`config.mk`:
```
export PLATFORM = asap7
export DESIGN_NAME = mux_vector_player
export DESIGN_NICKNAME = d
export VERILOG_FILES = /design/src/rtl/mux_vec_pkg.sv /design/src/rtl/mux_vector_player_vec_mem.sv /design/src/rtl/mux_vector_player.sv
export SDC_FILE = /design/constraint.sdc
export NUM_CORES = 1
export LEC_CHECK = 0
export BUFFER_PORTS_ARGS = -buffer_cell BUFx2_ASAP7_75t_R
export CORE_MARGIN = 2
export CORE_UTILIZATION = 34
export CORNER = BC
export CTS_CLUSTER_DIAMETER = 20
export CTS_CLUSTER_SIZE = 28
export DETAILED_ROUTE_END_ITERATION = 6
export SLEW_MARGIN = 10
export SYNTH_ARGS = -nofsm -noshare
export SYNTH_HDL_FRONTEND = slang
export SYNTH_SLANG_ARGS = --single-unit
```
`constraint.sdc`:
```
# times in ps, capacitances in fF
create_clock -name clk -period 170 [get_ports clk]
set_input_delay 34 -clock clk [delete_from_list [all_inputs] [get_ports clk]]
set_output_delay 34 -clock clk [all_outputs]
set_load 2 [all_outputs]
```
`src/rtl/mux_vec_pkg.sv`:
```
// Shared types for the mux vector player:
// FSM states and the packed test-vector layout.
package mux_vec_pkg;

   localparam int VEC_W = 4;

   typedef enum logic [2:0] {
      IDLE,
      APPLY,
      WAIT,
      CHECK,
      DONE
   } vp_state_t;

   typedef struct packed {
      logic a;
      logic b;
      logic sel;
      logic y_exp;
   } mux_vec_t;

endpackage

```
`src/rtl/mux_vector_player_vec_mem.sv`:
```
// Vector store: NVEC x VEC_W register file,
// synchronous write, asynchronous read.
module vec_mem
   import mux_vec_pkg::*;
#(
   parameter int NVEC = 8,
   localparam int AW = $clog2(NVEC)
) (
   input  logic          clk,
   input  logic          we,
   input  logic [AW-1:0] waddr,
   input  mux_vec_t      wdata,
   input  logic [AW-1:0] raddr,
   output mux_vec_t      rdata
);

   mux_vec_t mem_q [NVEC];

   always_ff @(posedge clk) begin
      if (we) begin
         mem_q[waddr] <= wdata;
      end
   end

   assign rdata = mem_q[raddr];

endmodule

```
`src/rtl/mux_vector_player.sv`:
```
// Drives stored vectors into a 2:1 mux, samples y after
// a settle delay and scores mismatches.
module mux_vector_player
   import mux_vec_pkg::*;
#(
   parameter int NVEC = 8,
   parameter int SETTLE = 2,
   localparam int AW = $clog2(NVEC)
) (
   input  logic          clk,
   input  logic          rst,
   input  logic          vec_we,
   input  logic [AW-1:0] vec_addr,
   input  logic [3:0]    vec_wdata,
   input  logic          start,
   input  logic          y,
   output logic          a,
   output logic          b,
   output logic          sel,
   output logic          busy,
   output logic          done,
   output logic          pass,
   output logic [AW:0]   err_count,
   output logic [AW:0]   vec_count,
   output logic [AW-1:0] first_err
);

   localparam int CW = (SETTLE > 1) ? $clog2(SETTLE) : 1;
   localparam logic [CW-1:0] CNT_LD = CW'(SETTLE - 1);

   vp_state_t     state_q, state_d;
   logic [AW-1:0] idx_q, idx_d;
   logic [CW-1:0] cnt_q, cnt_d;
   logic          y_exp_q, y_exp_d;
   logic [2:0]    abs_q, abs_d;
   logic [AW:0]   err_q, err_d;
   logic [AW:0]   vcnt_q, vcnt_d;
   logic [AW-1:0] ferr_q, ferr_d;
   logic          mem_we;
   mux_vec_t      rvec;

   // Memory is writable only while no run is in flight
   assign mem_we = vec_we &
                   ((state_q == IDLE) || (state_q == DONE));

   vec_mem #(.NVEC(NVEC)) u_mem (
      .clk   (clk),
      .we    (mem_we),
      .waddr (vec_addr),
      .wdata (mux_vec_t'(vec_wdata)),
      .raddr (idx_q),
      .rdata (rvec)
   );

   always_comb begin
      state_d = state_q;
      idx_d   = idx_q;
      cnt_d   = cnt_q;
      y_exp_d = y_exp_q;
      abs_d   = abs_q;
      err_d   = err_q;
      vcnt_d  = vcnt_q;
      ferr_d  = ferr_q;
      unique case (state_q)
         IDLE, DONE: begin
            if (start) begin
               state_d = APPLY;
               idx_d   = '0;
               err_d   = '0;
               vcnt_d  = '0;
            end
         end
         APPLY: begin
            abs_d   = {rvec.a, rvec.b, rvec.sel};
            y_exp_d = rvec.y_exp;
            cnt_d   = CNT_LD;
            state_d = WAIT;
         end
         WAIT: begin
            if (cnt_q == '0) state_d = CHECK;
            else cnt_d = cnt_q - 1'b1;
         end
         CHECK: begin
            // Case inequality so X/Z on y is a mismatch
            if (y !== y_exp_q) begin
               err_d = err_q + 1'b1;
               if (err_q == '0) ferr_d = idx_q;
            end
            vcnt_d = vcnt_q + 1'b1;
            if (idx_q == AW'(NVEC - 1)) begin
               state_d = DONE;
            end else begin
               idx_d   = idx_q + 1'b1;
               state_d = APPLY;
            end
         end
         default: state_d = IDLE;
      endcase
   end

   always_ff @(posedge clk) begin
      if (!rst) begin
         state_q <= IDLE;
         idx_q   <= '0;
         cnt_q   <= '0;
         y_exp_q <= 1'b0;
         abs_q   <= '0;
         err_q   <= '0;
         vcnt_q  <= '0;
         ferr_q  <= '0;
      end else begin
         state_q <= state_d;
         idx_q   <= idx_d;
         cnt_q   <= cnt_d;
         y_exp_q <= y_exp_d;
         abs_q   <= abs_d;
         err_q   <= err_d;
         vcnt_q  <= vcnt_d;
         ferr_q  <= ferr_d;
      end
   end

   assign a         = abs_q[2];
   assign b         = abs_q[1];
   assign sel       = abs_q[0];
   assign busy      = (state_q == APPLY) ||
                      (state_q == WAIT) ||
                      (state_q == CHECK);
   assign done      = (state_q == DONE);
   assign pass      = done && (err_q == '0);
   assign err_count = err_q;
   assign vec_count = vcnt_q;
   assign first_err = ferr_q;

endmodule
```
### Word level (Yosys, flattened, before mapping)

Memories as Yosys holds them, arrays and structs flattened. A register that Yosys moved wholly into a read port is not among the register bits.
Cells that the tools add are included.

* word-level logic and storage cells: 52
* flip-flop bits (word level): 18
* output and inout port bits: 17
* memory bits (writable): 32
* memories kept: 1

* $add $sub $neg: 4
* mux-type cells: 15
* bitwise gates (word level): 1
* equal/unequal tests: 10
* reductions and logical operators: 15

Memories
* u_mem.mem_q: words 8, bits a word 4, rd ports 1, clocked after memory_dff 1, wr ports 1, RTL line mux_vector_player_vec_mem.sv:17 `mux_vec_t mem_q [NVEC];`

Operator list (count)
* one-hot mux 4 bit (2 select lines): 2
* two-way mux 3 bit: 5
* one-hot mux 3 bit (4 select lines): 1
* AND reduction 3 bit: 3
* adder 4 x 1 -> 4 bit (second input constant): 2
* two-way mux 4 bit: 2
* != test 2 bit (second input constant): 4
* equality test 3 x 2 -> 1 bit (second input constant): 2
* equality test 3 bit (second input constant): 2
* one-hot mux 3 bit (2 select lines): 1
* logical NOT 4 bit: 1
* AND reduction 2 bit: 2
* nonzero test 2 bit: 2
* adder 3 x 1 -> 3 bit (second input constant): 1
* equality test 3 x 1 -> 1 bit (second input constant): 1
* logical NOT 3 bit: 1
* logical OR 1 bit: 3
* two-way mux 1 bit: 3
* one-hot mux 1 bit (2 select lines): 1
* OR reduction 2 bit: 1
* AND 1 bit: 1
* logical AND 1 bit: 1
* logical NOT 1 bit: 1
* !== test 1 bit: 1
* subtractor 1 bit (second input constant): 1

### Depth between registers and ports, before layout

Gate-level depths: netlist of the first run.

* word-level depth: 5
* gate-level depth with buffers: 7
* depth with buffers taken out: 5

### Modules after synthesis

From an unflattened synthesis of the first run, not the netlist that was laid out.

* cells, all modules: 308
* area, all modules: 38.783 um2

Modules (own cells, without submodules)
* vec_mem: area an instance 21.870 um2, times used 1, sequential area each 9.331 um2, cells each 175
* mux_vector_player: area an instance 16.913 um2, times used 1, sequential area each 6.415 um2, cells each 133

### Worst setup path before layout of the first run

No wires, ideal clock.

* path kind: register -> register
* start point: register state_q[2]
* end point: register err_q[3] (netlist: err_count[3])
* buffers on the path: 0
* arrival: 160.6 ps
* data required time: 154.7 ps
* setup slack: -5.9 ps
* clock period less this slack: 175.9 ps
* cell stages (with the launch flop): 6
* path through: DFFHQNx1 > INVx1 > OR4x1 > AO21x1 > XNOR2x2 > AND3x1

* word-level cells in the longest chain between the ends: 4
* elaborated cells between the ends (all ways): 9
* classes of those cells: eq/ne: 4; mux: 1; reduce/logical: 4

RTL lines
* from (decl): RTL line mux_vector_player.sv:31 `vp_state_t state_q, state_d;`
* from (signal assigned): RTL line mux_vector_player.sv:112 `state_q <= state_d;`
* equality test 3 bit or logical NOT 3 bit (tied branches): RTL line mux_vector_player.sv:64 `unique case (state_q)`
* OR reduction 2 bit: RTL line mux_vector_player.sv:64
* != test 2 bit (no source line) or nonzero test 2 bit (tied branches)
* AND reduction 3 bit (no source line)
* to (signal assigned): RTL line mux_vector_player.sv:117 `err_q <= err_d;`
* to (decl): RTL line mux_vector_player.sv:36 `logic [AW:0] err_q, err_d;`

Parallel ways exist; a longest one is shown, timed or not.
A chain may end at the register's enable or synchronous reset.

### Final worst setup path of the first run

* start point: register state_q[0]
* end point: output pass

* word-level cells in the longest chain between the ends: 2

RTL lines
* equality test 3 bit: RTL line mux_vector_player.sv:129 `assign done = (state_q == DONE);`
* logical AND 1 bit: RTL line mux_vector_player.sv:130 `assign pass = done && (err_q == '0);`
* to (decl): RTL line mux_vector_player.sv:22 `output logic pass,`

Every way passes these cells.

==> results.toml, run 1 <==
[status]
status = "finished with violations"
failed_checks = "setup timing"

[floorplan]
die_y_microns = 14.7
row_count = 38
die_x_microns = 14.7
top_level_ports = 29
die-area_sq_um = 216
initial_core_util = 0.357
coreArea_sq_um = 109

[sta]
hold_slack_ps = 7.64
hold_viol_final = 0
period_needed_ps = 203
tightest_slew_ps = 40.3
setup_slack_ps = -32.5
max_freq_mhz = 4940
relSlewSlack = 0.874
period_share = 1.19
maxSlewViolCount = 0
setup_violations = 38
rsz0062_at_grt = "true"
final.setup_skew_ps = 4.53

[yosys]
yosysSeqAreaShare = 0.406
synth_cell_types = 34
ys_warn_count = 1
syn-instance-count = 306
synth.avg_cell_area_sq_um = 0.127
syn_nets = 318
netlist_area_sq_um = 38.8
ys_ff_latch = 54

[cells_and_area]
layout.nets = 367
area_growth_pct = 18.7
drive_above_1_share = 0.435
fill_cells = 593
n_antenna_cell = 0
regArea_sq_um = 15.8
post-route-util = 0.424
multiInputGateArea_sq_um = 19.7

[detailed_routing]
drtIter0Drc = 52
first_pass_iters = 4
vias = 2649
wl_per_cell_microns = 1.71
drc = 0
avgViaCountPerCell = 6.13
ant_nets = 0
wirelength_microns = 737

[global_route]
grt_pass1_vias = 2469
grt_usage = 0.0423
grt_pass1_wl_mm = 1.19
grt_max_degree = 21
overflow = 0

[min_path]
min-delay-start = "vec_wdata[3]"
hp-class = "in2reg"
hold_end = "u_mem.mem_q[7][3]"
min_path_cells = 2

[worst_setup_path]
start_kind = "flop"
reg2reg_slack_ps = -13
endpoint_kind = "primary output"
path_class = "reg2out"
reg2regPathDepth = 6
cp_max_fo = 3
arrival_ps = 169
r2r_end = "err_count[3]"
critPathRequiredTime_ps = 136
r2r-start = "state_q[1]"

[clock_network]
cts_htree_levels = 2
clock_latency_ps = 45
cts_root_buf = "BUFx2"
clkTransAtPathRegs_ps = 37
tritoncts.num_buffers = 5
clockBufferDepth = 2
cts_tree = "done"
clock-sinks = 54

[place]
globalplace.congestion = 0.553
io_buffer_count = 28
hpwl_microns = 560

[power]
p_leak_nw = 31.3
powerDensity_mw_per_mm2 = 34000
vdd_drop_max_uv = 8600

[flow_run]
cap_violations = 0
==> where the power goes <==
| group | switching [mW] | leakage, nW | internal, mW | total, mW |
|---|---|---|---|---|
| Sequential | 0.115 | 8.56 | 0.707 | 0.822 |
| Combinational | 0.200 | 22.2 | 0.306 | 0.507 |
| Clock | 0.163 | 0.473 | 0.0745 | 0.238 |
==> synth_stat cells <==
cell	number	area (sq um)
INVx5	1	0.102
AOI21x1	2	0.233
OA211x2	19	2.22
OR3x1	7	0.612
OR2x4	1	0.117
AO22x1	4	0.525
NOR3x1	1	0.160
NAND2x1	34	2.97
INVx4	1	0.0875
AND5x2	1	0.292
AND5x1	1	0.117
BUFx2	4	0.292
AO21x1	27	2.36
OR3x2	2	0.204
OAI21x1	2	0.233
NAND2x2	1	0.146
OR5x1	1	0.117
AND4x1	4	0.408
AND3x1	13	1.14
AND4x2	3	0.350
BUFx6f	9	1.31
AO32x1	1	0.117
XNOR2x2	1	0.160
XNOR2x1	1	0.175
DFFHQNx1	54	15.7
AOI221x1	1	0.204
XOR2x2	2	0.321
OR4x1	6	0.612
NOR2x1	24	2.10
AND2x2	7	0.612
BUFx3	4	0.350
OA21x2	23	2.35
BUFx4f	2	0.233
INVx1	42	1.84
==> stage by stage <==
| stage | instance area [sq um] | setup WS, ps | cells | power [mW] | TNS (ps) |
|---|---|---|---|---|---|
| floorplan | 38.9 | 0.198 | 306 | 1.22 | 0 |
| global placement | 43.4 | -6.11 | 416 | 1.28 | -42.0 |
| detailed placement | 43.4 | -8.28 | 416 | 1.29 | -72.1 |
| CTS | 45.0 | -36.2 | 429 | 1.53 | -196 |
| global route | 46.1 | -39.6 | 432 | 1.62 | -433 |
| finish | 46.1 | -32.5 | 432 | 1.57 | -263 |
==> layout make-up <==
class	count	area share
multi-input combinational	189	0.428
clock inverter	1	0.00222
clock buffer	7	0.0130
sequential	54	0.343
inverter	44	0.0456
tap	76	0.0481
timing repair buffer	61	0.120
==> worst max path at each step <==
stage / startpoint / end / depth (start not counted)
after global routing: state_q[0] / pass / 5
after global placement: state_q[1] / err_count[3] / 5
final: state_q[0] / pass / 5
after CTS: state_q[2] / pass / 4
after detailed placement: state_q[1] / err_count[3] / 5
after floorplan: state_q[1] / err_count[3] / 5
==> sequential cells by signal, summed over array words and instances (netlist names) <==
register	cells
abs_q	3
vec_count	4
idx_q	3
cnt_q	1
err_count	4
state_q	3
u_mem.mem_q	32
first_err	3
y_exp_q	1
==> placed cells by master (no fill, tap or decap), types with 3 or more instances in the layout <==
master,count
INVx1,39
OR3x1,4
AND4x1,4
BUFx6f,10
OR3x2,5
BUFx3,25
DFFHQNx1,50
NOR2x2,11
OA21x2,23
NOR2x1,13
AO22x1,4
BUFx2,31
DFFHQNx2,4
AND4x2,3
OR4x1,6
AND3x1,11
OA211x2,19
AND2x2,7
NAND2x1,34
AO21x1,27
==> critical path, stage by stage (launching register included) <==
cell	delay (ps)
DFFHQNx1	50
NAND2x2	10
BUFx6f	14
NOR2x2	7
AND5x1	27
BUFx3	15
==> cells by family (layout without fill, tap and decap cells) <==
group / count (synthesis) / after routing / share of synthesized area
and+or+nand+nor: 106 / 106 / 0.257
AOI/OAI and AO/OA: 79 / 79 / 0.212
buffers and inverters: 63 / 113 / 0.109
DFF: 54 / 54 / 0.406
xor gates and xnor gates: 4 / 4 / 0.0169
==> per-layer routing <==
| metal | global-route usage | wire length, microns | up-vias |
|---|---|---|---|
| M1 | - | - | 1114 |
| M2 | 0.0958 | 321 | 1425 |
| M3 | 0.0836 | 354 | 85 |
| M4 | 0.0109 | 33 | 25 |
| M5 | 0.0153 | 28 | 0 |
| M6 | 0 | 0 | 0 |
| M7 | 0 | 0 | - |
==> timing repair <==
action,4_1_cts,5_1_grt
gates cloned,0,0
setup endpoints to repair,23,53
pin swaps,11,17
hold buffers,0,0
setup buffers,5,3
gates resized for setup,14,18
Note: power is estimated with default switching activity, not from simulation.
==> run 2: changes to the inputs <==
RECOVER_POWER = 50   (was not set)
==> run 2 against run 1 <==
- worst setup slack stayed put
- routed wire length stayed put
- combinational power hardly changed
- hold slack stayed put
- the flow still finishes with violations (setup timing)
- highest routed layer unchanged
- global-route usage unchanged
==> results.toml, run 2 (synthesized netlist as in run 1, its figures left out) <==
[worst_setup_path]
slowest_stage = "DFFHQNx1"
r2r-start = "state_q[1]"
crit_buf_inv = 2
start_kind = "flop"
cp_cell_sequence = "NAND2x2 -> BUFx6f -> NOR2x2 -> AND5x1 -> BUFx3"
critPathTopFamily = "flip-flops"
endpoint_kind = "primary output"
cp_max_fo = 3
startpoint = "state_q[0]"
path_class = "reg2out"
critPathRequiredTime_ps = 136
max_stage_delay_ps = 50
arrival_ps = 169

[place]
io_buffer_count = 28
hpwl_microns = 560
globalplace.congestion = 0.553
place_area_sq_um = 43.4

[cells_and_area]
final_common_cell = "DFFHQNx1"
drive_above_1_share = 0.435
final_area_sq_um = 46.0
multiInputGateArea_sq_um = 19.7
n_antenna_cell = 0
regArea_sq_um = 15.8
top_register = "u_mem.mem_q"
area_growth_pct = 18.6
final_cell_mix = "DFFHQNx1 (50), INVx1 (39), NAND2x1 (34)"
post-route-util = 0.424
largest_register_ff_count = 32
fill_cells = 594
layout.nets = 367

[clock_network]
cts_root_buf = "BUFx2"
cts_tree = "done"
clock_latency_ps = 45
cts_htree_levels = 2
clock-sinks = 54
holdBufCountCts = 0
clkTransAtPathRegs_ps = 37
clockBufferDepth = 2
tritoncts.num_buffers = 5

[detailed_routing]
wl_m3_microns = 354
wl_m4_microns = 33
avgViaCountPerCell = 6.13
wirelength_microns = 737
vias = 2649
ant_nets = 0
wl_m2_microns = 321
drc = 0
first_pass_iters = 4
wl_per_cell_microns = 1.71
drtIter0Drc = 52

[global_route]
grt_pass1_vias = 2469
grt_pass1_wl_mm = 1.19
grt_max_degree = 21
grt_usage = 0.0423
overflow = 0

[power]
p_leak_nw = 31.2
power_mw = 1.57
powerDensity_mw_per_mm2 = 34000
vdd_drop_max_uv = 8600

[sta]
tns_ps = -329
relSlewSlack = 0.874
rsz0062_at_grt = "true"
period_share = 1.19
maxSlewViolCount = 0
final.setup_skew_ps = 4.53
setup_violations = 40
max_freq_mhz = 4940
hold_viol_final = 0
setup_slack_ps = -32.5
period_needed_ps = 203
hold_slack_ps = 7.64
tightest_slew_ps = 40.3

[floorplan]
die_x_microns = 14.7
coreArea_sq_um = 109
top_level_ports = 29
row_count = 38
die_y_microns = 14.7
initial_core_util = 0.357
die-area_sq_um = 216

[status]
status = "finished with violations"
failed_checks = "setup timing"

[min_path]
hp-class = "in2reg"
min-delay-start = "vec_wdata[3]"

[flow_run]
cap_violations = 0
[run 2: repair_timing]
| item | in CTS | in global routing |
|---|---|---|
| setup endpoints to repair | 23 | 53 |
| pin swaps | 11 | 17 |
| setup buffers | 5 | 3 |
| resized for setup | 14 | 18 |
[run 2: metrics by stage]
| step | std cells | setup slack [ps] |
|---|---|---|
| 6_report | 432 | -32.5 |
| 5_1_grt | 432 | -39.6 |
| 4_1_cts | 429 | -36.2 |
| 3_5_place_dp | 416 | -8.28 |
| 3_3_place_gp | 416 | -6.11 |
| 2_1_floorplan | 306 | 0.198 |
[run 2: metal layers]
layer / global-route usage / vias up / part of all wire
M2: 0.0958 / 1425 / 0.44
M1: - / 1114 / -
M7: 0 / - / 0
M4: 0.0109 / 25 / 0.045
M3: 0.0836 / 85 / 0.48
M5: 0.0153 / 0 / 0.038
M6: 0 / 0 / 0
[run 2: path summary, 6_finish.rpt]
kind                            slack, ps                 to  depth (start not counted)
worst min register to register         46           abs_q[0]                          2
worst max register to register        -16       err_count[3]                          6
worst min-delay path                    8  u_mem.mem_q[7][3]                          2
worst max-delay path                  -33               pass                          5
[run 2: final cells by class]
cell class,instances,area share
clock inverters,1,0.00222
inverters,44,0.0456
repair buffers,61,0.120
multi-input cells,189,0.428
flip-flops and latches,54,0.343
clock buffers,7,0.0130
well taps,76,0.0481
[run 2: power breakdown]
group	internal (mW)	leakage (nW)	switching (mW)
Sequential	0.707	8.56	0.115
Combinational	0.305	22.2	0.200
Clock	0.0745	0.473	0.163
==> run 3: changes to the inputs <==
SYNTH_HIERARCHICAL = 1   (was not set)
SYNTH_MINIMUM_KEEP_SIZE = 0   (was not set)
==> run 3 against run 2 <==
- the flow still finishes with violations (setup timing)
- highest routed layer unchanged
- worst setup slack improved by 15 ps
- utilization rose by 0.26 points
- via count rose by 1.9%
- synthesized cell count rose by 0.65%
- critical endpoint unchanged
==> results.toml, run 3 <==
[cells_and_area]
final_common_cell = "DFFHQNx1"
area_growth_pct = 19.4
drive_above_1_share = 0.431
final_area_sq_um = 46.3
layout.nets = 368
n_antenna_cell = 0
fill_cells = 542
largest_register_ff_count = 32
final_cell_mix = "DFFHQNx1 (52), NAND2x1 (39), INVx1 (35)"
layout.cells.non_filler = 433
top_register = "u_mem/mem_q"
post-route-util = 0.427

[yosys]
synthTopCellsByArea = "DFFHQNx1 (41%), NAND2x1 (9.2%), OA211x2 (7.2%), OA21x2 (5.8%), AO21x1 (5.0%)"
synth_top_area_share = 0.406
netlist_area_sq_um = 38.8
syn_nets = 320
yosysSeqAreaShare = 0.406
synth_comb_area_leader = "simple AND/OR/NAND/NOR gates"
ys_warn_count = 33
synth.avg_cell_area_sq_um = 0.126
ys_ff_latch = 54
synth-simple-area-share = 0.273
syn-instance-count = 308
synth_compound_area_frac = 0.218
synth-xor-area-share = 0.0124
ys.flop_type = "DFFHQNx1"
synthArstFlopShare = 0
synth_cell_types = 30
synth_most_common_cell = "DFFHQNx1"
synthAdderAreaFrac = 0
synth_top_area_cell = "DFFHQNx1"
yosys-top-cells-count = "DFFHQNx1 (54), NAND2x1 (41), INVx1 (40)"

[sta]
setup_slack_ps = -17.4
rsz0062_at_grt = "true"
setup_violations = 13
hold_slack_ps = 9.06
period_needed_ps = 187
max_freq_mhz = 5340
relSlewSlack = 0.877
period_share = 1.10
maxSlewViolCount = 0
tightest_slew_ps = 39.3
final.setup_skew_ps = 5.09
hold_viol_final = 0

[worst_setup_path]
max_stage_delay_ps = 47
path_class = "reg2out"
cp_max_fo = 4
endpoint_kind = "primary output"
arrival_ps = 153
cp_cell_sequence = "BUFx6f -> AND2x4 -> AND3x1 -> BUFx3"
slowest_stage = "DFFHQNx1"
critPathRequiredTime_ps = 136
critPathTopFamily = "flip-flops"
crit_buf_inv = 2
start_kind = "flop"

[clock_network]
clkTransAtPathRegs_ps = 38
cts_root_buf = "BUFx2"
clock-sinks = 54
clock_latency_ps = 45
holdBufCountCts = 0
cts_tree = "done"
tritoncts.num_buffers = 5
clockBufferDepth = 2
cts_htree_levels = 2

[place]
dp_cells = 413
io_buffer_count = 28
hpwl_microns = 550
place_area_sq_um = 43.4
globalplace.congestion = 0.517

[detailed_routing]
drc = 0
vias = 2699
drtIter0Drc = 90
first_pass_iters = 3
wirelength_microns = 754
avgViaCountPerCell = 6.23
ant_nets = 0
wl_per_cell_microns = 1.74

[global_route]
grt_usage = 0.0427
overflow = 0
grt_max_degree = 18
grt_pass1_wl_mm = 1.20
grt_pass1_vias = 2452

[floorplan]
top_level_ports = 29
initial_core_util = 0.357
coreArea_sq_um = 109
row_count = 38
die_y_microns = 14.7
die-area_sq_um = 216
die_x_microns = 14.7

[power]
p_leak_nw = 32.6
power_mw = 1.59
powerDensity_mw_per_mm2 = 34400
vdd_drop_max_uv = 8090

[flow_run]
cap_violations = 0

[min_path]
hp-class = "in2reg"

[status]
failed_checks = "setup timing"
status = "finished with violations"
## run 3: final timing paths
path              cells after the start                end               from  slack, ps
setup reg to reg                      6       vec_count[2]         state_q[0]        -11
setup / recovery                      4               pass         state_q[0]        -17
hold reg to reg                       2  u_mem/mem_q[4][0]  u_mem/mem_q[4][0]         47
hold / removal                        2       err_count[2]                rst          9
## run 3: metrics by stage
stage	TNS, ps	worst slack, ps
floorplan	-16.0	-2.24
global placement	0	4.68
detailed placement	0	3.46
CTS	-65.7	-18.5
global route	-195	-25.2
finish	-63.1	-17.4
## run 3: cell type report
cell class / count / area [sq um] / area share
Clock inverter: 1 / 0.102 / 0.00220
Timing Repair Buffer: 57 / 5.12 / 0.110
Inverter: 41 / 1.94 / 0.0419
Multi-Input combinational cell: 197 / 20.1 / 0.435
Sequential cell: 54 / 15.8 / 0.341
Clock buffer: 7 / 1.04 / 0.0223
Tap cell: 76 / 2.22 / 0.0478
## run 3: what timing repair did
item	in CTS	in global routing
resized for setup	15	12
setup endpoints to repair	4	48
setup buffers	6	5
gates cloned	0	1
pin swaps	3	6
## run 3: routing by layer
metal  GRT usage  wire length, microns
M7             0                     0
M6             0                     0
M5       0.00905                     9
M4        0.0151                    51
M3        0.0788                   348
M2         0.105                   345
## run 3: power by group
part | internal, mW | total, mW | switching [mW]
Clock | 0.166 | 0.332 | 0.167
Sequential | 0.692 | 0.794 | 0.102
Combinational | 0.276 | 0.469 | 0.193
## run 3: cell families (layout without fill, tap and decap cells)
logic type,Yosys count,after routing
and+or+nand+nor,113,114
AOI/OAI and AO/OA,80,80
buffers and inverters,58,106
DFF,54,54
xor gates and xnor gates,3,3
